### config.mk
export PLATFORM = ihp-sg13g2
export DESIGN_NAME = wb_port_arbiter
export DESIGN_NICKNAME = d
export VERILOG_FILES = /design/src/rtl/wb_port_arbiter_pkg.sv /design/src/rtl/wb_port_arbiter_fifo.sv /design/src/rtl/wb_port_arbiter.sv
export SDC_FILE = /design/constraint.sdc
export NUM_CORES = 1
export LEC_CHECK = 0
export BUFFER_PORTS_ARGS = -buffer_cell sg13g2_buf_4
export CAP_MARGIN = 5
export CORE_MARGIN = 24
export CORE_UTILIZATION = 55
export CTS_CLUSTER_SIZE = 5
export DETAILED_ROUTE_END_ITERATION = 7
export GPL_TIMING_DRIVEN = 0
export PLACE_DENSITY_LB_ADDON = 0.3
export SLEW_MARGIN = 20
export SYNTH_ARGS = -nofsm -noshare
export SYNTH_HDL_FRONTEND = slang
export SYNTH_SLANG_ARGS = --single-unit
### constraint.sdc
create_clock -name clk -period 1.5 [get_ports clk]
set_input_delay 0.3 -clock clk [delete_from_list [all_inputs] [get_ports clk]]
set_output_delay 0.3 -clock clk [all_outputs]
set_load 0.01 [all_outputs]
### src/rtl/wb_port_arbiter_pkg.sv
// Shared register-file write-port definitions and helpers for the writeback arbiter.
package wb_port_arbiter_pkg;

    localparam int REG_BUS_W  = 64;
    localparam int REG_ADDR_W = 5;

    localparam logic [REG_BUS_W-1:0]  ZERO_WORD    = '0;
    localparam logic [REG_ADDR_W-1:0] REG_X0       = '0;
    localparam logic                  REG_WENABLE  = 1'b1;
    localparam logic                  REG_WDISABLE = 1'b0;

    typedef enum logic [1:0] {
        GNT_NONE = 2'd0,
        GNT_ALU  = 2'd1,
        GNT_LSU  = 2'd2
    } gnt_e;

    function automatic logic [31:0] rd_onehot(input logic [REG_ADDR_W-1:0] rd);
        return 32'd1 << rd;
    endfunction

endpackage

### src/rtl/wb_port_arbiter_fifo.sv
// Small per-requester result queue; exposes every slot's destination so the
// top can build the pending-write mask.
module wb_fifo
    import wb_port_arbiter_pkg::*;
#(
    parameter int DEPTH = 2,
    parameter int XLEN  = 64
) (
    input  logic                    clk,
    input  logic                    rst,
    input  logic                    push,
    input  logic [REG_ADDR_W-1:0]   push_rd,
    input  logic [XLEN-1:0]         push_data,
    input  logic                    pop,
    output logic                    head_valid,
    output logic [REG_ADDR_W-1:0]   head_rd,
    output logic [XLEN-1:0]         head_data,
    output logic                    full,
    output logic [DEPTH-1:0]        ent_valid,
    output logic [DEPTH*REG_ADDR_W-1:0] ent_rd
);

    localparam int PTR_W = $clog2(DEPTH);
    localparam logic [PTR_W:0] FULL_CNT = DEPTH[PTR_W:0];

    logic [PTR_W-1:0]      wr_ptr;
    logic [PTR_W-1:0]      rd_ptr;
    logic [PTR_W:0]        count;
    logic [DEPTH-1:0]      vld;
    logic [REG_ADDR_W-1:0] rd_mem   [DEPTH];
    logic [XLEN-1:0]       data_mem [DEPTH];

    always_ff @(posedge clk or negedge rst) begin
        if (!rst) begin
            wr_ptr <= '0;
            rd_ptr <= '0;
            count  <= '0;
            vld    <= '0;
        end else begin
            if (push) begin
                wr_ptr      <= wr_ptr + 1'b1;
                vld[wr_ptr] <= 1'b1;
            end
            if (pop) begin
                rd_ptr      <= rd_ptr + 1'b1;
                vld[rd_ptr] <= 1'b0;
            end
            case ({push, pop})
                2'b10:   count <= count + 1'b1;
                2'b01:   count <= count - 1'b1;
                default: count <= count;
            endcase
        end
    end

    // Payload storage carries no reset; slot validity is tracked above.
    always_ff @(posedge clk) begin
        if (push) begin
            rd_mem[wr_ptr]   <= push_rd;
            data_mem[wr_ptr] <= push_data;
        end
    end

    assign head_valid = (count != '0);
    assign head_rd    = rd_mem[rd_ptr];
    assign head_data  = data_mem[rd_ptr];
    assign full       = (count == FULL_CNT);
    assign ent_valid  = vld;

    for (genvar i = 0; i < DEPTH; i++) begin : g_ent
        assign ent_rd[i*REG_ADDR_W +: REG_ADDR_W] = rd_mem[i];
    end

endmodule

### src/rtl/wb_port_arbiter.sv
// Arbitrates the single register-file write port between the ALU and the
// long-latency unit, and publishes which destinations still await their write.
module wb_port_arbiter
    import wb_port_arbiter_pkg::*;
#(
    parameter int DEPTH    = 2,
    parameter int MAX_WAIT = 4,
    parameter int XLEN     = 64
) (
    input  logic                  clk,
    input  logic                  rst,
    input  logic                  alu_valid,
    output logic                  alu_ready,
    input  logic [REG_ADDR_W-1:0] alu_rd,
    input  logic [XLEN-1:0]       alu_data,
    input  logic                  lsu_valid,
    output logic                  lsu_ready,
    input  logic [REG_ADDR_W-1:0] lsu_rd,
    input  logic [XLEN-1:0]       lsu_data,
    output logic                  wb_ena,
    output logic [REG_ADDR_W-1:0] wb_addr,
    output logic [XLEN-1:0]       wb_data,
    output logic [31:0]           pend_mask
);

    localparam logic [3:0] WAIT_MAX = MAX_WAIT[3:0];

    logic                        rdy_en;
    logic [3:0]                  wait_cnt;
    gnt_e                        gnt;

    logic                        a_push, a_pop, a_head_valid, a_full;
    logic [REG_ADDR_W-1:0]       a_head_rd;
    logic [XLEN-1:0]             a_head_data;
    logic [DEPTH-1:0]            a_ent_valid;
    logic [DEPTH*REG_ADDR_W-1:0] a_ent_rd;

    logic                        l_push, l_pop, l_head_valid, l_full;
    logic [REG_ADDR_W-1:0]       l_head_rd;
    logic [XLEN-1:0]             l_head_data;
    logic [DEPTH-1:0]            l_ent_valid;
    logic [DEPTH*REG_ADDR_W-1:0] l_ent_rd;

    // ready is held low until the first edge after reset release
    assign alu_ready = rdy_en & ~a_full;
    assign lsu_ready = rdy_en & ~l_full;

    // x0 writes complete the handshake but are dropped here
    assign a_push = alu_valid & alu_ready & (alu_rd != REG_X0);
    assign l_push = lsu_valid & lsu_ready & (lsu_rd != REG_X0);

    wb_fifo #(.DEPTH(DEPTH), .XLEN(XLEN)) u_alu_fifo (
        .clk        (clk),
        .rst        (rst),
        .push       (a_push),
        .push_rd    (alu_rd),
        .push_data  (alu_data),
        .pop        (a_pop),
        .head_valid (a_head_valid),
        .head_rd    (a_head_rd),
        .head_data  (a_head_data),
        .full       (a_full),
        .ent_valid  (a_ent_valid),
        .ent_rd     (a_ent_rd)
    );

    wb_fifo #(.DEPTH(DEPTH), .XLEN(XLEN)) u_lsu_fifo (
        .clk        (clk),
        .rst        (rst),
        .push       (l_push),
        .push_rd    (lsu_rd),
        .push_data  (lsu_data),
        .pop        (l_pop),
        .head_valid (l_head_valid),
        .head_rd    (l_head_rd),
        .head_data  (l_head_data),
        .full       (l_full),
        .ent_valid  (l_ent_valid),
        .ent_rd     (l_ent_rd)
    );

    // L wins ties unless A has already lost MAX_WAIT cycles in a row
    always_comb begin
        gnt = GNT_NONE;
        if (a_head_valid && (!l_head_valid || wait_cnt == WAIT_MAX)) begin
            gnt = GNT_ALU;
        end else if (l_head_valid) begin
            gnt = GNT_LSU;
        end
    end

    assign a_pop = (gnt == GNT_ALU);
    assign l_pop = (gnt == GNT_LSU);

    always_ff @(posedge clk or negedge rst) begin
        if (!rst) begin
            rdy_en   <= 1'b0;
            wait_cnt <= '0;
            wb_ena   <= REG_WDISABLE;
            wb_addr  <= REG_X0;
            wb_data  <= ZERO_WORD[XLEN-1:0];
        end else begin
            rdy_en <= 1'b1;
            if (!a_head_valid || gnt == GNT_ALU) begin
                wait_cnt <= '0;
            end else if (wait_cnt != WAIT_MAX) begin
                wait_cnt <= wait_cnt + 4'd1;
            end
            case (gnt)
                GNT_ALU: begin
                    wb_ena  <= REG_WENABLE;
                    wb_addr <= a_head_rd;
                    wb_data <= a_head_data;
                end
                GNT_LSU: begin
                    wb_ena  <= REG_WENABLE;
                    wb_addr <= l_head_rd;
                    wb_data <= l_head_data;
                end
                default: wb_ena <= REG_WDISABLE;
            endcase
        end
    end

    always_comb begin
        logic [31:0] m;
        m = '0;
        for (int i = 0; i < DEPTH; i++) begin
            if (a_ent_valid[i]) m = m | rd_onehot(a_ent_rd[i*REG_ADDR_W +: REG_ADDR_W]);
            if (l_ent_valid[i]) m = m | rd_onehot(l_ent_rd[i*REG_ADDR_W +: REG_ADDR_W]);
        end
        if (wb_ena) m = m | rd_onehot(wb_addr);
        pend_mask = {m[31:1], 1'b0};
    end

endmodule

After elaboration in Yosys (flattened, before gate mapping)

Memory sizes are Yosys's and may differ from the RTL's.
Cells that the tools add are included.

Order comparisons: 8
Bitwise operators: 18
Mux-type cells: 30
Reduce and logical (&&, ||, !) cells: 18
Equal/unequal tests: 10
Shift operators: 5
Add/sub/neg operators: 9

Operator list:

| kind                   | count |
|---|---|
| $mux W32               | 5 |
| $shl A1 B5 Y32 const A | 5 |
| $or A32 B32 Y32        | 4 |
| $pmux W64 S2           | 1 |
| $mux W2                | 6 |
| $reduce_bool A2 Y1     | 6 |
| $eq A2 B2 Y1 const B   | 5 |
| $pmux W5 S2            | 1 |
| $reduce_bool A5 Y1     | 2 |
| $mux W1                | 9 |
| $lt A1 B2 Y1 const B   | 4 |
| $mux W4                | 2 |
| $pmux W2 S2            | 2 |
| $and A1 B1 Y1          | 6 |
| $eq A2 B1 Y1 const B   | 3 |
| $logic_and A1 B1 Y1    | 5 |
| $add A1 B1 Y1 const B  | 4 |
| $add A2 B1 Y2 const B  | 2 |
| $add A4 B1 Y4 const B  | 1 |
| $and A2 B2 Y2          | 2 |
| $demux W1 S1           | 4 |
| $eq A4 B3 Y1 const B   | 1 |
| $ge A1 B1 Y1 const B   | 4 |
| $ne A4 B3 Y1 const B   | 1 |
| 7 further kinds        | 13 |

Input port bits: 142
Memory bits (writable): 276
Memories: 4
Bits in registers: 87
Output and inout bits: 104

Memory list:

| memory              | depth | width | read ports | clocked after memory_dff | write ports | RTL line                   | source |
|---|---|---|---|---|---|---|---|
| u_alu_fifo.data_mem | 2     | 64    | 1          | 0                        | 1           | wb_port_arbiter_fifo.sv:31 | `logic [XLEN-1:0] data_mem [DEPTH];` |
| u_lsu_fifo.data_mem | 2     | 64    | 1          | 0                        | 1           | wb_port_arbiter_fifo.sv:31 |  |
| u_alu_fifo.rd_mem   | 2     | 5     | 3          | 0                        | 1           | wb_port_arbiter_fifo.sv:30 | `logic [REG_ADDR_W-1:0] rd_mem [DEPTH];` |
| u_lsu_fifo.rd_mem   | 2     | 5     | 3          | 0                        | 1           | wb_port_arbiter_fifo.sv:30 |  |

Logic depth before layout (Yosys ltp)

Gate-level depths: netlist of run 1.
An unclocked memory read counts as a cell.

Word-level depth: 11
Gate-level depth with buffers: 9
Depth with buffers taken out: 5

By module

From an unflattened synthesis of run 1, not the netlist that was laid out.

Cell total of the unflattened synthesis: 1506
Area total of the unflattened synthesis: 32994.2 sq um

Modules (own cells, without submodules):

| module               | area each (sq um) | instances | cells each |
|---|---|---|---|
| wb_fifo (u_alu_fifo) | 11653.9           | 1         | 395 |
| wb_fifo (u_lsu_fifo) | 11648.4           | 1         | 395 |
| wb_port_arbiter      | 9692.0            | 1         | 716 |

Least setup slack after synthesis of run 1

Ideal clock, no wire load.

Kind: input to register
Start: in alu_rd[3]
End: mem u_alu_fifo.rd_mem[0][1]
Arrival time: 1.229 ns
Setup time: 0.122 ns
Buffers on the path: 2
Setup slack: 0.149 ns
Required time: 1.378 ns
Stages: 7
Cells stage by stage: or4_1 -> o21ai_1 -> or2_1 -> or2_2 -> buf_16 -> buf_16 -> mux2_1

Longest elaborated chain between the ends: 4

Ends and longest elaborated chain:

| item                          | RTL line                   | source |
|---|---|---|
| start: declaration            | wb_port_arbiter.sv:14      | `input logic [REG_ADDR_W-1:0] alu_rd,` |
| $reduce_bool A5 Y1            | wb_port_arbiter.sv:49      | `assign a_push = alu_valid & alu_ready & (alu_rd != REG_X0);` |
| $and A1 B1 Y1                 | wb_port_arbiter.sv:49      |  |
| $mux W1                       | wb_port_arbiter_fifo.sv:58 | `if (push) begin` |
| $mux W1 (not written as such) | wb_port_arbiter_fifo.sv:59 | `rd_mem[wr_ptr] <= push_rd;` |
| end: declaration              | wb_port_arbiter_fifo.sv:30 |  |

No other way between the ends.

==> metrics, run 1 <==
I/O Pins ~250; fin worst setup slack -65.6 ps; initial antenna violation count 0; CP arrival between 1000 and 1500 ps; CTS tree done; largest family of logic cells by synthesized area multiplexers; # rows between 60 and 70; first-pass GRT wire length around 120 mm; complex-gate fraction of the synthesized area 0.0818; First DRT Iteration DRCs 1198; Chip Height a little under 300 um; largest net degree at the start of global routing 17; vias ~15000; Syn Std Cell Area about 0.032 mm2; Final setup viols 23; Final Instance Count excl. Fillers 2306; max-cap violations 0; reg-to-reg critical path endpoint wb_data[60]$_DFFE_PN0P_; fmax around 640 MHz; Final Hold Fails 0; fillers between 2000 and 2500; share of cells above drive strength 1 0.252; final instance area 0.0441 mm2; PortBufs between 200 and 250; Least-Margin Pin Slew 424 ps; power density cells ~1100 mW/mm2; Avg Inst Size Synth ~21 um2; Metal4 wire len roughly 5.7 mm; area delta synth->final 37.1%; CTS max path bufs 3; P_int about 35 mW; dpl cell area slightly below 0.04 mm2; max-fanout violation count 1; Sw Share 0.238; Final Net Count ~2400; Worst setup SP type flip-flop; synthesized flop and latch total between 300 and 400; DR WL/cell ~36 um; number of global-route vias before repair between 10000 and 15000; R2R setup slack around 20 ps; hold path depth 2; pre-CTS setup slack -537 ps; total global routing overflow 0; htree depth 4; outcome finished with violations; ANT cells 0; crit-path max FO 8; WL Metal2 between 40 and 50 mm; Die ar. between 0.08 and 0.09 mm2; gpl congestion between 0.5 and 0.6; CTS buffer count 90; path depth of the worst reg2reg path 10; cells after synthesis between 1500 and 2000; clock sink count ~360; Inst Count DP about 2200; DR pass1 iterations 5; Hold Path End u_alu_fifo.data_mem[1][59]$_DFFE_PP_; CP startpoint u_alu_fifo.rd_mem[1][4]$_DFFE_PP_; Initial Util 0.559; CTS clock-pin slew for the worst setup and hold paths 20 ps; Die Width between 200 and 300 um; Clk network pwr share 0.280; xor/xnor share of the synthesized area 0.00226; drt drc 0; total power roughly 46 mW; Final ANT Viol Nets 0; RSZ-0062 raised after global routing true; reg2reg start u_alu_fifo.count[0]$_DFFE_PN0P_; min cycle time layout around 1600 ps; Final period util 1.04; sequential share of the synthesized area 0.553; Worst Hold Launch alu_data[59]; WL final 84.1 mm; Max VDD drop approximately 18000 uV; WHS about 84 ps; mux share of post-synthesis cell area 0.192; DR WL Metal3 about 36 mm; clock latency on the worst-skew pair 420 ps; Avg Vias per Cell ~6.3; root buffer cell buf_8; Hold Path Class in2reg; Total GRT Usage 0.128; Tap Cells 0; Yosys cell types 31; Core Region around 0.057 mm2; Psw 11.1 mW; crit path kind reg2out; failing checks fanout limit, setup timing; Comb power frac 0.252; Slew HR 0.831; CP Capture Type output port; dpl hpwl between 60 and 70 mm; Synth Warn # 1; sequential power share 0.468; Leak ~1300 nW; Slew Viols, Final 0; clk_skew 27.8 ps; Required @ worst endpoint about 1200 ps; Simple-Gate Fraction of Synth Area 0.0921
## timing repair
item,4_1_cts,5_1_grt
hold buffers,0,20
pin swaps,66,38
endpoints found under the hold margin,0,29
setup endpoints to repair,321,172
setup buffers,49,13
gates resized for setup,152,39
## synthesized netlist by cell type
cell	instances	share of area
a21oi_1	48	0.014
a221oi_1	1	0.00045
a22oi_1	134	0.045
and2_1	12	0.0034
and3_1	16	0.0063
and3_2	1	0.00040
buf_1	86	0.019
buf_16	16	0.023
buf_2	9	0.0025
buf_4	3	0.0014
buf_8	23	0.017
dfrbpq_1	363	0.55
inv_1	88	0.015
inv_2	2	0.00045
mux2_1	340	0.19
nand2_1	145	0.033
nand2b_1	35	0.0099
nand3_1	68	0.019
nand3b_1	2	0.00079
nor2_1	18	0.0041
nor2b_1	11	0.0031
nor3_1	31	0.0088
nor3_2	1	0.00051
o21ai_1	80	0.023
or2_1	5	0.0014
or2_2	2	0.00068
or4_1	2	0.00090
tiehi	1	0.00023
tielo	1	0.00023
xnor2_1	4	0.0018
xor2_1	1	0.00045
## routing by layer
metal,GRT usage,vias up,share of wire
Metal3,0.198,779,0.43
Metal1,-,6957,-
Metal4,0.0100,59,0.067
Metal5,0.000285,-,0.0055
Metal2,0.315,6806,0.50
## stage by stage
stage / setup TNS [ps] / utilization
3_5_place_dp: -109730 / 0.668
6_report: -521 / 0.766
2_1_floorplan: 0 / -
4_1_cts: -349 / 0.757
5_1_grt: -3710 / 0.766
3_3_place_gp: -31150 / 0.656
## layout by cell type, fill, tap and decap left out, types with 5 or more instances in the layout
| cell type | netlist | routed |
|---|---|---|
| mux2_1 | 340 | 340 |
| dfrbpq_1 | 363 | 335 |
| tiehi | 1 | 277 |
| buf_4 | 3 | 255 |
| nand2_1 | 145 | 142 |
| a22oi_1 | 134 | 134 |
| buf_1 | 86 | 126 |
| buf_16 | 16 | 112 |
| o21ai_1 | 80 | 80 |
| inv_1 | 88 | 72 |
| nand3_1 | 68 | 68 |
| buf_2 | 9 | 62 |
| a21oi_1 | 48 | 48 |
| buf_8 | 23 | 42 |
| nand2b_1 | 35 | 35 |
| nor3_2 | 1 | 29 |
| dfrbpq_2 | 0 | 28 |
| dlygate4sd3_1 | 0 | 20 |
| inv_2 | 2 | 17 |
| and3_2 | 1 | 12 |
| nor2_1 | 18 | 12 |
| and2_2 | 0 | 8 |
| nor2b_1 | 11 | 7 |
| nor2_2 | 0 | 6 |
| or2_1 | 5 | 5 |
| and3_1 | 16 | 5 |
## cells by family after synthesis
logic type,after synthesis
muxes,340
DFF,363
other,2
buffers and inverters,227
xor gates and xnor gates,5
AOI/OAI and AO/OA,263
and+or+nand+nor,349
## worst max path at each step
stage,endpoint,slack (ps),depth (start not counted)
after floorplan,u_alu_fifo.rd_mem[0][1]$_DFFE_PP_,150,7
after global placement,u_alu_fifo.data_mem[0][45]$_DFFE_PP_,-170,8
after detailed placement,u_alu_fifo.data_mem[0][12]$_DFFE_PP_,-540,9
after CTS,pend_mask[4],-70,6
after global routing,pend_mask[24],-150,5
final,pend_mask[25],-70,4
## worst max-delay path, stage by stage, from the launching register on
cell and delay [ps]:
dfrbpq_1 260, and3_2 260, a22oi_1 130, nand3_1 100, buf_4 110
## flip-flops by register name, indices dropped and copies added, names as in the netlist
signal and flops:
u_alu_fifo.wr_ptr 1, u_lsu_fifo.data_mem 128, rdy_en 1, wait_cnt 4, u_alu_fifo.ent_valid 2, wb_addr 5, u_lsu_fifo.wr_ptr 1, u_lsu_fifo.ent_valid 2
u_alu_fifo.rd_mem 10, wb_ena 1, u_lsu_fifo.count 2, u_lsu_fifo.rd_ptr 1, wb_data 64, u_lsu_fifo.rd_mem 10, u_alu_fifo.data_mem 128, u_alu_fifo.count 2
u_alu_fifo.rd_ptr 1
## power by group through the flow
stage / Sequential (mW) / Combinational (mW) / Clock [mW]
2_1_floorplan: 20.9 / 6.77 / 0
3_3_place_gp: 21.2 / 10.3 / 0
3_5_place_dp: 21.4 / 10.9 / 0
4_1_cts: 21.7 / 11.4 / 13.0
5_1_grt: 22.1 / 12.5 / 13.4
6_report: 21.7 / 11.7 / 13.0
## final cells by class
cell class / instances / area, um2 / share of cell area
tie: 278 / 2020 / 0.0458
clock inverter: 1 / 7.26 / 0.000165
buffer: 97 / 1760 / 0.0399
inverter: 90 / 530 / 0.0120
multi-input combinational: 957 / 12100 / 0.275
timing repair buffer: 423 / 5440 / 0.123
sequential: 363 / 17800 / 0.405
clock buffer: 97 / 4380 / 0.0994
Power figures use the tool's default switching activity.
==> run 2, diff against run 1 <==
--- a/config.mk
+++ b/config.mk
@@ -7,6 +7,7 @@
 export LEC_CHECK = 0
 export BUFFER_PORTS_ARGS = -buffer_cell sg13g2_buf_4
 export CAP_MARGIN = 5
+export CORE_ASPECT_RATIO = 1.2
 export CORE_MARGIN = 24
 export CORE_UTILIZATION = 55
 export CTS_CLUSTER_SIZE = 5
==> run 2 against run 1 <==
Net effect:
- critical endpoint is now pend_mask[28]
- sequential power barely moved
- register-to-register slack better by 50 ps
- clock skew is 20 ps lower
- flip-flop and latch count unchanged
- the run still ends with fanout limit, setup timing unresolved
- power is 0.33% lower
- utilization down 0.58 points
- setup slack gained 52 ps
- die area rose by 0.12%
- worst hold slack better by 7.8 ps
- non-clock buffer count shrank 28
- sequential share of layout area up 0.34 points
- clock power barely moved
==> metrics, run 2 (synthesis results as in run 1) <==
root buffer cell buf_8; CTS buffer count 90 (unchanged); Die Width 269 um (-7.3%); CP arrival 1210 ps (-60 ps); First DRT Iteration DRCs 1051 (-12%); path depth of the worst reg2reg path 10 (unchanged); fmax 661 MHz (+3.4%); PortBufs 244 (unchanged); clk_skew 7.74 ps (-20.1 ps); WL final 82.3 mm (-2.1%); final instance area 0.0437 mm2 (-0.81%); R2R setup slack 70 ps (+50 ps); ANT cells 0 (unchanged); fin worst setup slack -13.9 ps (+51.6 ps); outcome finished with violations; DR pass1 iterations 5 (unchanged); reg-to-reg critical path endpoint wb_data[26]$_DFFE_PN0P_; Final Hold Fails 0 (unchanged); Final period util 1.01 (-0.0344); min cycle time layout 1510 ps (-51.6 ps); crit-path max FO 8 (unchanged); Final Net Count 2414 (-1.1%); Hold Path End u_alu_fifo.data_mem[0][6]$_DFFE_PP_; commonest non-fill, non-tap cell in the layout mux2_1; Initial Util 0.559 (about the same); Max VDD drop 17200 uV (-6.5%); crit path kind reg2out; Slew HR 0.855 (+0.0238); DR WL/cell 36.1 um (-0.91%); Required @ worst endpoint 1200 ps (about the same); Chip Height 313 um (+8.0%); Total GRT Usage 0.126 (-0.00152); power density cells 1060 mW/mm2 (+0.48%); Leak 1320 nW (+1.4%); hold path depth 2 (unchanged); Final setup viols 4 (-83%); # rows 69 (+9.5%); max-fanout violation count 1 (unchanged); Post-CTS Hold Fix Bufs 0 (unchanged); clock latency on the worst-skew pair 400 ps (-20 ps); CTS max path bufs 3 (unchanged); largest net degree at the start of global routing 17 (unchanged); clock sink count 363 (unchanged); vias 14400 (-1.5%); Tap Cells 0 (unchanged); Slew Viols, Final 0 (unchanged); first-pass GRT wire length 119 mm (-1.7%); dpl cell area 0.0384 mm2 (unchanged); Core Region 0.0575 mm2 (about the same); gpl congestion 0.561 (-2.9%); htree depth 4 (unchanged); CP Capture Type output port; dpl hpwl 61.1 mm (-1.8%); Avg Vias per Cell 6.31 (-0.29%); reg2reg start u_lsu_fifo.count[0]$_DFFE_PN0P_; Final Instance Count excl. Fillers 2278 (-1.2%); failing checks fanout limit, setup timing; I/O Pins 246 (unchanged); share of cells above drive strength 1 0.255 (+0.00310); number of global-route vias before repair 14700 (-0.80%); Worst setup SP type flip-flop; top flop regs u_alu_fifo.data_mem: 128 flops, u_lsu_fifo.data_mem: 128 flops, wb_data: 64 flops; commonest cells after routing, fill and taps aside mux2_1, dfrbpq_1, tiehi, buf_4, nand2_1; total global routing overflow 0 (unchanged); initial antenna violation count 0 (unchanged); Die ar. 0.0841 mm2 (+0.12%); CTS tree done; Worst Hold Launch alu_data[6]; max-cap violations 0 (unchanged); drt drc 0 (unchanged); area delta synth->final 36.0%; Final ANT Viol Nets 0 (unchanged); CTS clock-pin slew for the worst setup and hold paths 20 ps (about the same); RSZ-0062 raised after global routing true; Least-Margin Pin Slew 364 ps (-59.7 ps); Inst Count DP 2167 (unchanged); Hold Path Class in2reg
-- run 2: changes by cell type in the layout (fill, tap and decap cells not counted), sizes merged --
cell         change
buf              -8
dlygate4sd3     -20
-- run 2: area by class of cell --
cell class,count,area (um2)
clock inverter,1,7.26
multi-input combinational,957,12100
buffer,93,1730
inverter,90,555
fill,2074,13800
tie,278,2020
sequential,363,17800
clock buffer,97,4380
timing repair buffer,399,5060
-- run 2: power by group --
part	total, mW	internal, mW	switching [mW]
registers	21.7	19.6	2.08
logic	11.6	6.38	5.22
clock network	13.0	9.31	3.66
-- run 2: worst max path at each step --
| stage | from | to | slack [ps] | cells past startpoint |
|---|---|---|---|---|
| final | u_alu_fifo.rd_mem[1][2]$_DFFE_PP_ | pend_mask[28] | -10 | 6 |
| after global routing | u_alu_fifo.rd_mem[1][2]$_DFFE_PP_ | pend_mask[28] | -100 | 6 |
| after CTS | u_alu_fifo.rd_mem[1][2]$_DFFE_PP_ | pend_mask[28] | -20 | 6 |
| after detailed placement | alu_rd[3] | u_alu_fifo.data_mem[0][47]$_DFFE_PP_ | -550 | 9 |
| after global placement | alu_rd[3] | u_alu_fifo.data_mem[0][45]$_DFFE_PP_ | -240 | 8 |
| after floorplan | alu_rd[3] | u_alu_fifo.rd_mem[0][1]$_DFFE_PP_ | 150 | 7 |
-- run 2: repair_timing --
item	CTS	global route
pin swaps	53	54
setup endpoints to repair	280	263
resized for setup	146	53
setup buffers	35	22
-- run 2: per-layer routing --
layer   vias up  global-route usage  wire [um]
Metal5        -                   0         88
Metal3      691               0.194      35400
Metal2     6783               0.315      41800
Metal4       19             0.00868       5110
Metal1     6889                   -          -
-- run 2: through the flow --
step	TNS, ps	worst slack (ps)	total power, mW	utilization	hold WS, ps
after floorplan	0	149	27.6	-	266
after global placement	-36530	-245	31.5	0.656	269
after detailed placement	-107680	-545	32.2	0.668	280
after CTS	-89.3	-23.9	45.9	0.755	54.2
after global routing	-2060	-104	47.9	0.761	34.9
final	-16.8	-13.9	46.3	0.761	91.8
-- run 2: critical path, cell delays in order (launching register included) --
cell and delay, ps:
dfrbpq_2 190, buf_8 90, nor2b_2 90, and2_2 100
a22oi_1 90, nand3_1 130, buf_4 120
==> run 3, diff against run 2 <==
--- a/config.mk
+++ b/config.mk
@@ -7,7 +7,7 @@
 export LEC_CHECK = 0
 export BUFFER_PORTS_ARGS = -buffer_cell sg13g2_buf_4
 export CAP_MARGIN = 5
-export CORE_ASPECT_RATIO = 1.2
+export CORE_ASPECT_RATIO = 1.75
 export CORE_MARGIN = 24
 export CORE_UTILIZATION = 55
 export CTS_CLUSTER_SIZE = 5
==> run 3 against run 2 <==
Net effect:
- the run ends with fanout limit unresolved
- sequential power about the same
- first-iteration DRC count is 6.1% lower
- clock skew increased by 10 ps
- largest power group unchanged
==> metrics, run 3 (synthesis results as in run 1) <==
PortBufs 244 (unchanged); Psw 10.9 mW (-0.20%); area delta synth->final 35.7%; Final ANT Viol Nets 0 (unchanged); CTS max path bufs 3 (unchanged); DR WL/cell 36.6 um (+1.3%); root buffer cell buf_16; Final Net Count 2402 (-0.50%); crit-path max FO 8 (unchanged); Required @ worst endpoint 1700 ps (+500 ps); fmax 671 MHz (+1.6%); Chip Height 368 um (+18%); Slew Viols, Final 0 (unchanged); dpl hpwl 63.8 mm (+4.4%); Final Hold Fails 0 (unchanged); Sequential Area 0.0178 mm2 (about the same); Initial Util 0.562 (+0.00232); share of cells above drive strength 1 0.256 (+0.000470); RSZ-0062 raised after global routing true; Worst path max stage delay 250 ps (+60 ps); htree depth 4 (unchanged); Core Region 0.0572 mm2 (-0.41%); outcome finished with violations; CP Buf/Inv Count 7 (+5); CTS tree done; Sw Share 0.237 (-0.000318); Post-CTS Hold Fix Bufs 0 (unchanged); top flop regs u_alu_fifo.data_mem: 128 flops, u_lsu_fifo.data_mem: 128 flops, wb_data: 64 flops; fillers 2167 (+4.5%); commonest non-fill, non-tap cell in the layout mux2_1; Slew HR 0.866 (+0.0107); Die Width 231 um (-14%); Final Instance Count excl. Fillers 2266 (-0.53%); max-cap violations 0 (unchanged); Final period util 0.993 (-0.0162); CP Capture Type flip-flop; Clk network pwr share 0.282 (+0.002); number of global-route vias before repair 14500 (-1.8%); WL final 82.9 mm (+0.77%); clk_skew 18.2 ps (+10.5 ps); Die ar. 0.0849 mm2 (+0.97%); commonest cells after routing, fill and taps aside mux2_1, dfrbpq_1, tiehi, buf_4, nand2_1; # rows 83 (+20%); Total GRT Usage 0.126 (-0.000302); Crit path max-delay family buffers and inverters; Least-Margin Pin Slew 337 ps (-26.8 ps); I/O Pins 246 (unchanged); crit-path cells buf_4, or4_1, o21ai_1, buf_8, buf_1, inv_2, nand3b_1, buf_8, buf_8, buf_1, mux2_1; Worst setup SP type input port; ANT cells 0 (unchanged); gpl congestion 0.637 (+14%); Hold Path Class in2reg; drt drc 0 (unchanged); CP arrival 1690 ps (+480 ps); first-pass GRT wire length 119 mm (about the same); crit path kind in2reg; Tap Cells 0 (unchanged); Final setup viols 0 (-4); power density cells 1060 mW/mm2 (+0.11%); fin worst setup slack 10.4 ps (+24.3 ps); Leak 1290 nW (-2.3%); sequential power share 0.469 (about the same); pre-CTS setup slack -583 ps (-38.2 ps); DR pass1 iterations 5 (unchanged); largest net degree at the start of global routing 17 (unchanged); vias 14400 (+0.31%); Worst path slowest cell buf_1; min cycle time layout 1490 ps (-24.3 ps); Inst Count DP 2168 (+0.046%); CTS clock-pin slew for the worst setup and hold paths 20 ps (about the same); initial antenna violation count 0 (unchanged); P_int 35.3 mW (about the same); total global routing overflow 0 (unchanged); CTS buffer count 90 (unchanged); footprint of the multi-input gates 0.0121 mm2 (-0.10%); clock sink count 363 (unchanged); Comb power frac 0.250 (about the same); max-fanout violation count 1 (unchanged); Max VDD drop 13900 uV (-19%); failing checks fanout limit; First DRT Iteration DRCs 987 (-6.1%); clock latency on the worst-skew pair 330 ps (-70 ps); CP most frequent cell buf_8; Avg Vias per Cell 6.37 (+0.84%)
-- run 3: cell types whose count changed in the layout (fill, tap and decap cells not counted), moves of 3 or more --
cell	before	now
buf_1	127	103
buf_2	52	64
dfrbpq_1	332	339
dfrbpq_2	31	24
inv_1	68	75
inv_4	7	1
buf_4	257	254
nand2_1	139	142
nand2_2	6	3
-- run 3: per-stage QoR --
stage               setup TNS, ps  total power [mW]  hold slack [ps]  area, um2  utilization
floorplan                       0              27.6              266      34100            -
global placement           -40280              31.5              274      37700        0.659
detailed placement        -117620              32.3              280      38400        0.671
CTS                             0              45.8              128      43200        0.755
global route                 -358              47.7             73.9      43600        0.762
finish                          0              46.3              165      43600        0.762
-- run 3: layer usage --
metal | vias to the layer above | routed length [um] | global-route usage
Metal1 | 6884 | - | -
Metal2 | 6740 | 43100 | 0.325
Metal3 | 750 | 33100 | 0.178
Metal4 | 52 | 6530 | 0.0171
Metal5 | - | 200 | 0
-- run 3: area by class of cell --
class	instances	share of cell area
Multi-Input combinational cell	957	0.277
Buffer	96	0.0403
Inverter	90	0.0119
Tie cell	278	0.0462
Clock buffer	97	0.101
Timing Repair Buffer	384	0.115
Sequential cell	363	0.409
Clock inverter	1	0.000166
-- run 3: worst paths after layout --
path | slack [ps] | end | start | cells after the start
max | 10 | u_lsu_fifo.data_mem[1][27]$_DFFE_PP_ | lsu_rd[3] | 11
max in group asynchronous | 340 | wb_data[10]$_DFFE_PN0P_ | rst | 5
max reg2reg | 20 | u_lsu_fifo.data_mem[1][27]$_DFFE_PP_ | rdy_en$_DFF_PN0_ | 10
min | 160 | u_alu_fifo.data_mem[1][36]$_DFFE_PP_ | alu_data[36] | 2
min reg2reg | 280 | wb_data[26]$_DFFE_PN0P_ | u_lsu_fifo.data_mem[1][26]$_DFFE_PP_ | 2
min in group asynchronous | 730 | wb_data[44]$_DFFE_PN0P_ | rst | 3
-- run 3: power by group through the flow --
stage	sequential, mW	clock [mW]	combinational, mW
2_1_floorplan	20.9	0	6.77
3_3_place_gp	21.1	0	10.3
3_5_place_dp	21.3	0	10.9
4_1_cts	21.6	13.0	11.2
5_1_grt	22.0	13.4	12.3
6_report	21.7	13.0	11.5
-- run 3: worst register-to-register path: cells and delay by family, from the launching register on --
kind                   cells  stage delay [ps]
AO/OA/AOI/OAI              1               70
flip-flops                 1              230
AND/OR/NAND/NOR            2              220
multiplexers               1              190
buffers and inverters      6              650
-- run 3: what timing repair did --
item                       in CTS  in global routing
resized for setup             121                 67
setup buffers                  13                 29
setup endpoints to repair     294                161
pin swaps                      19                 49
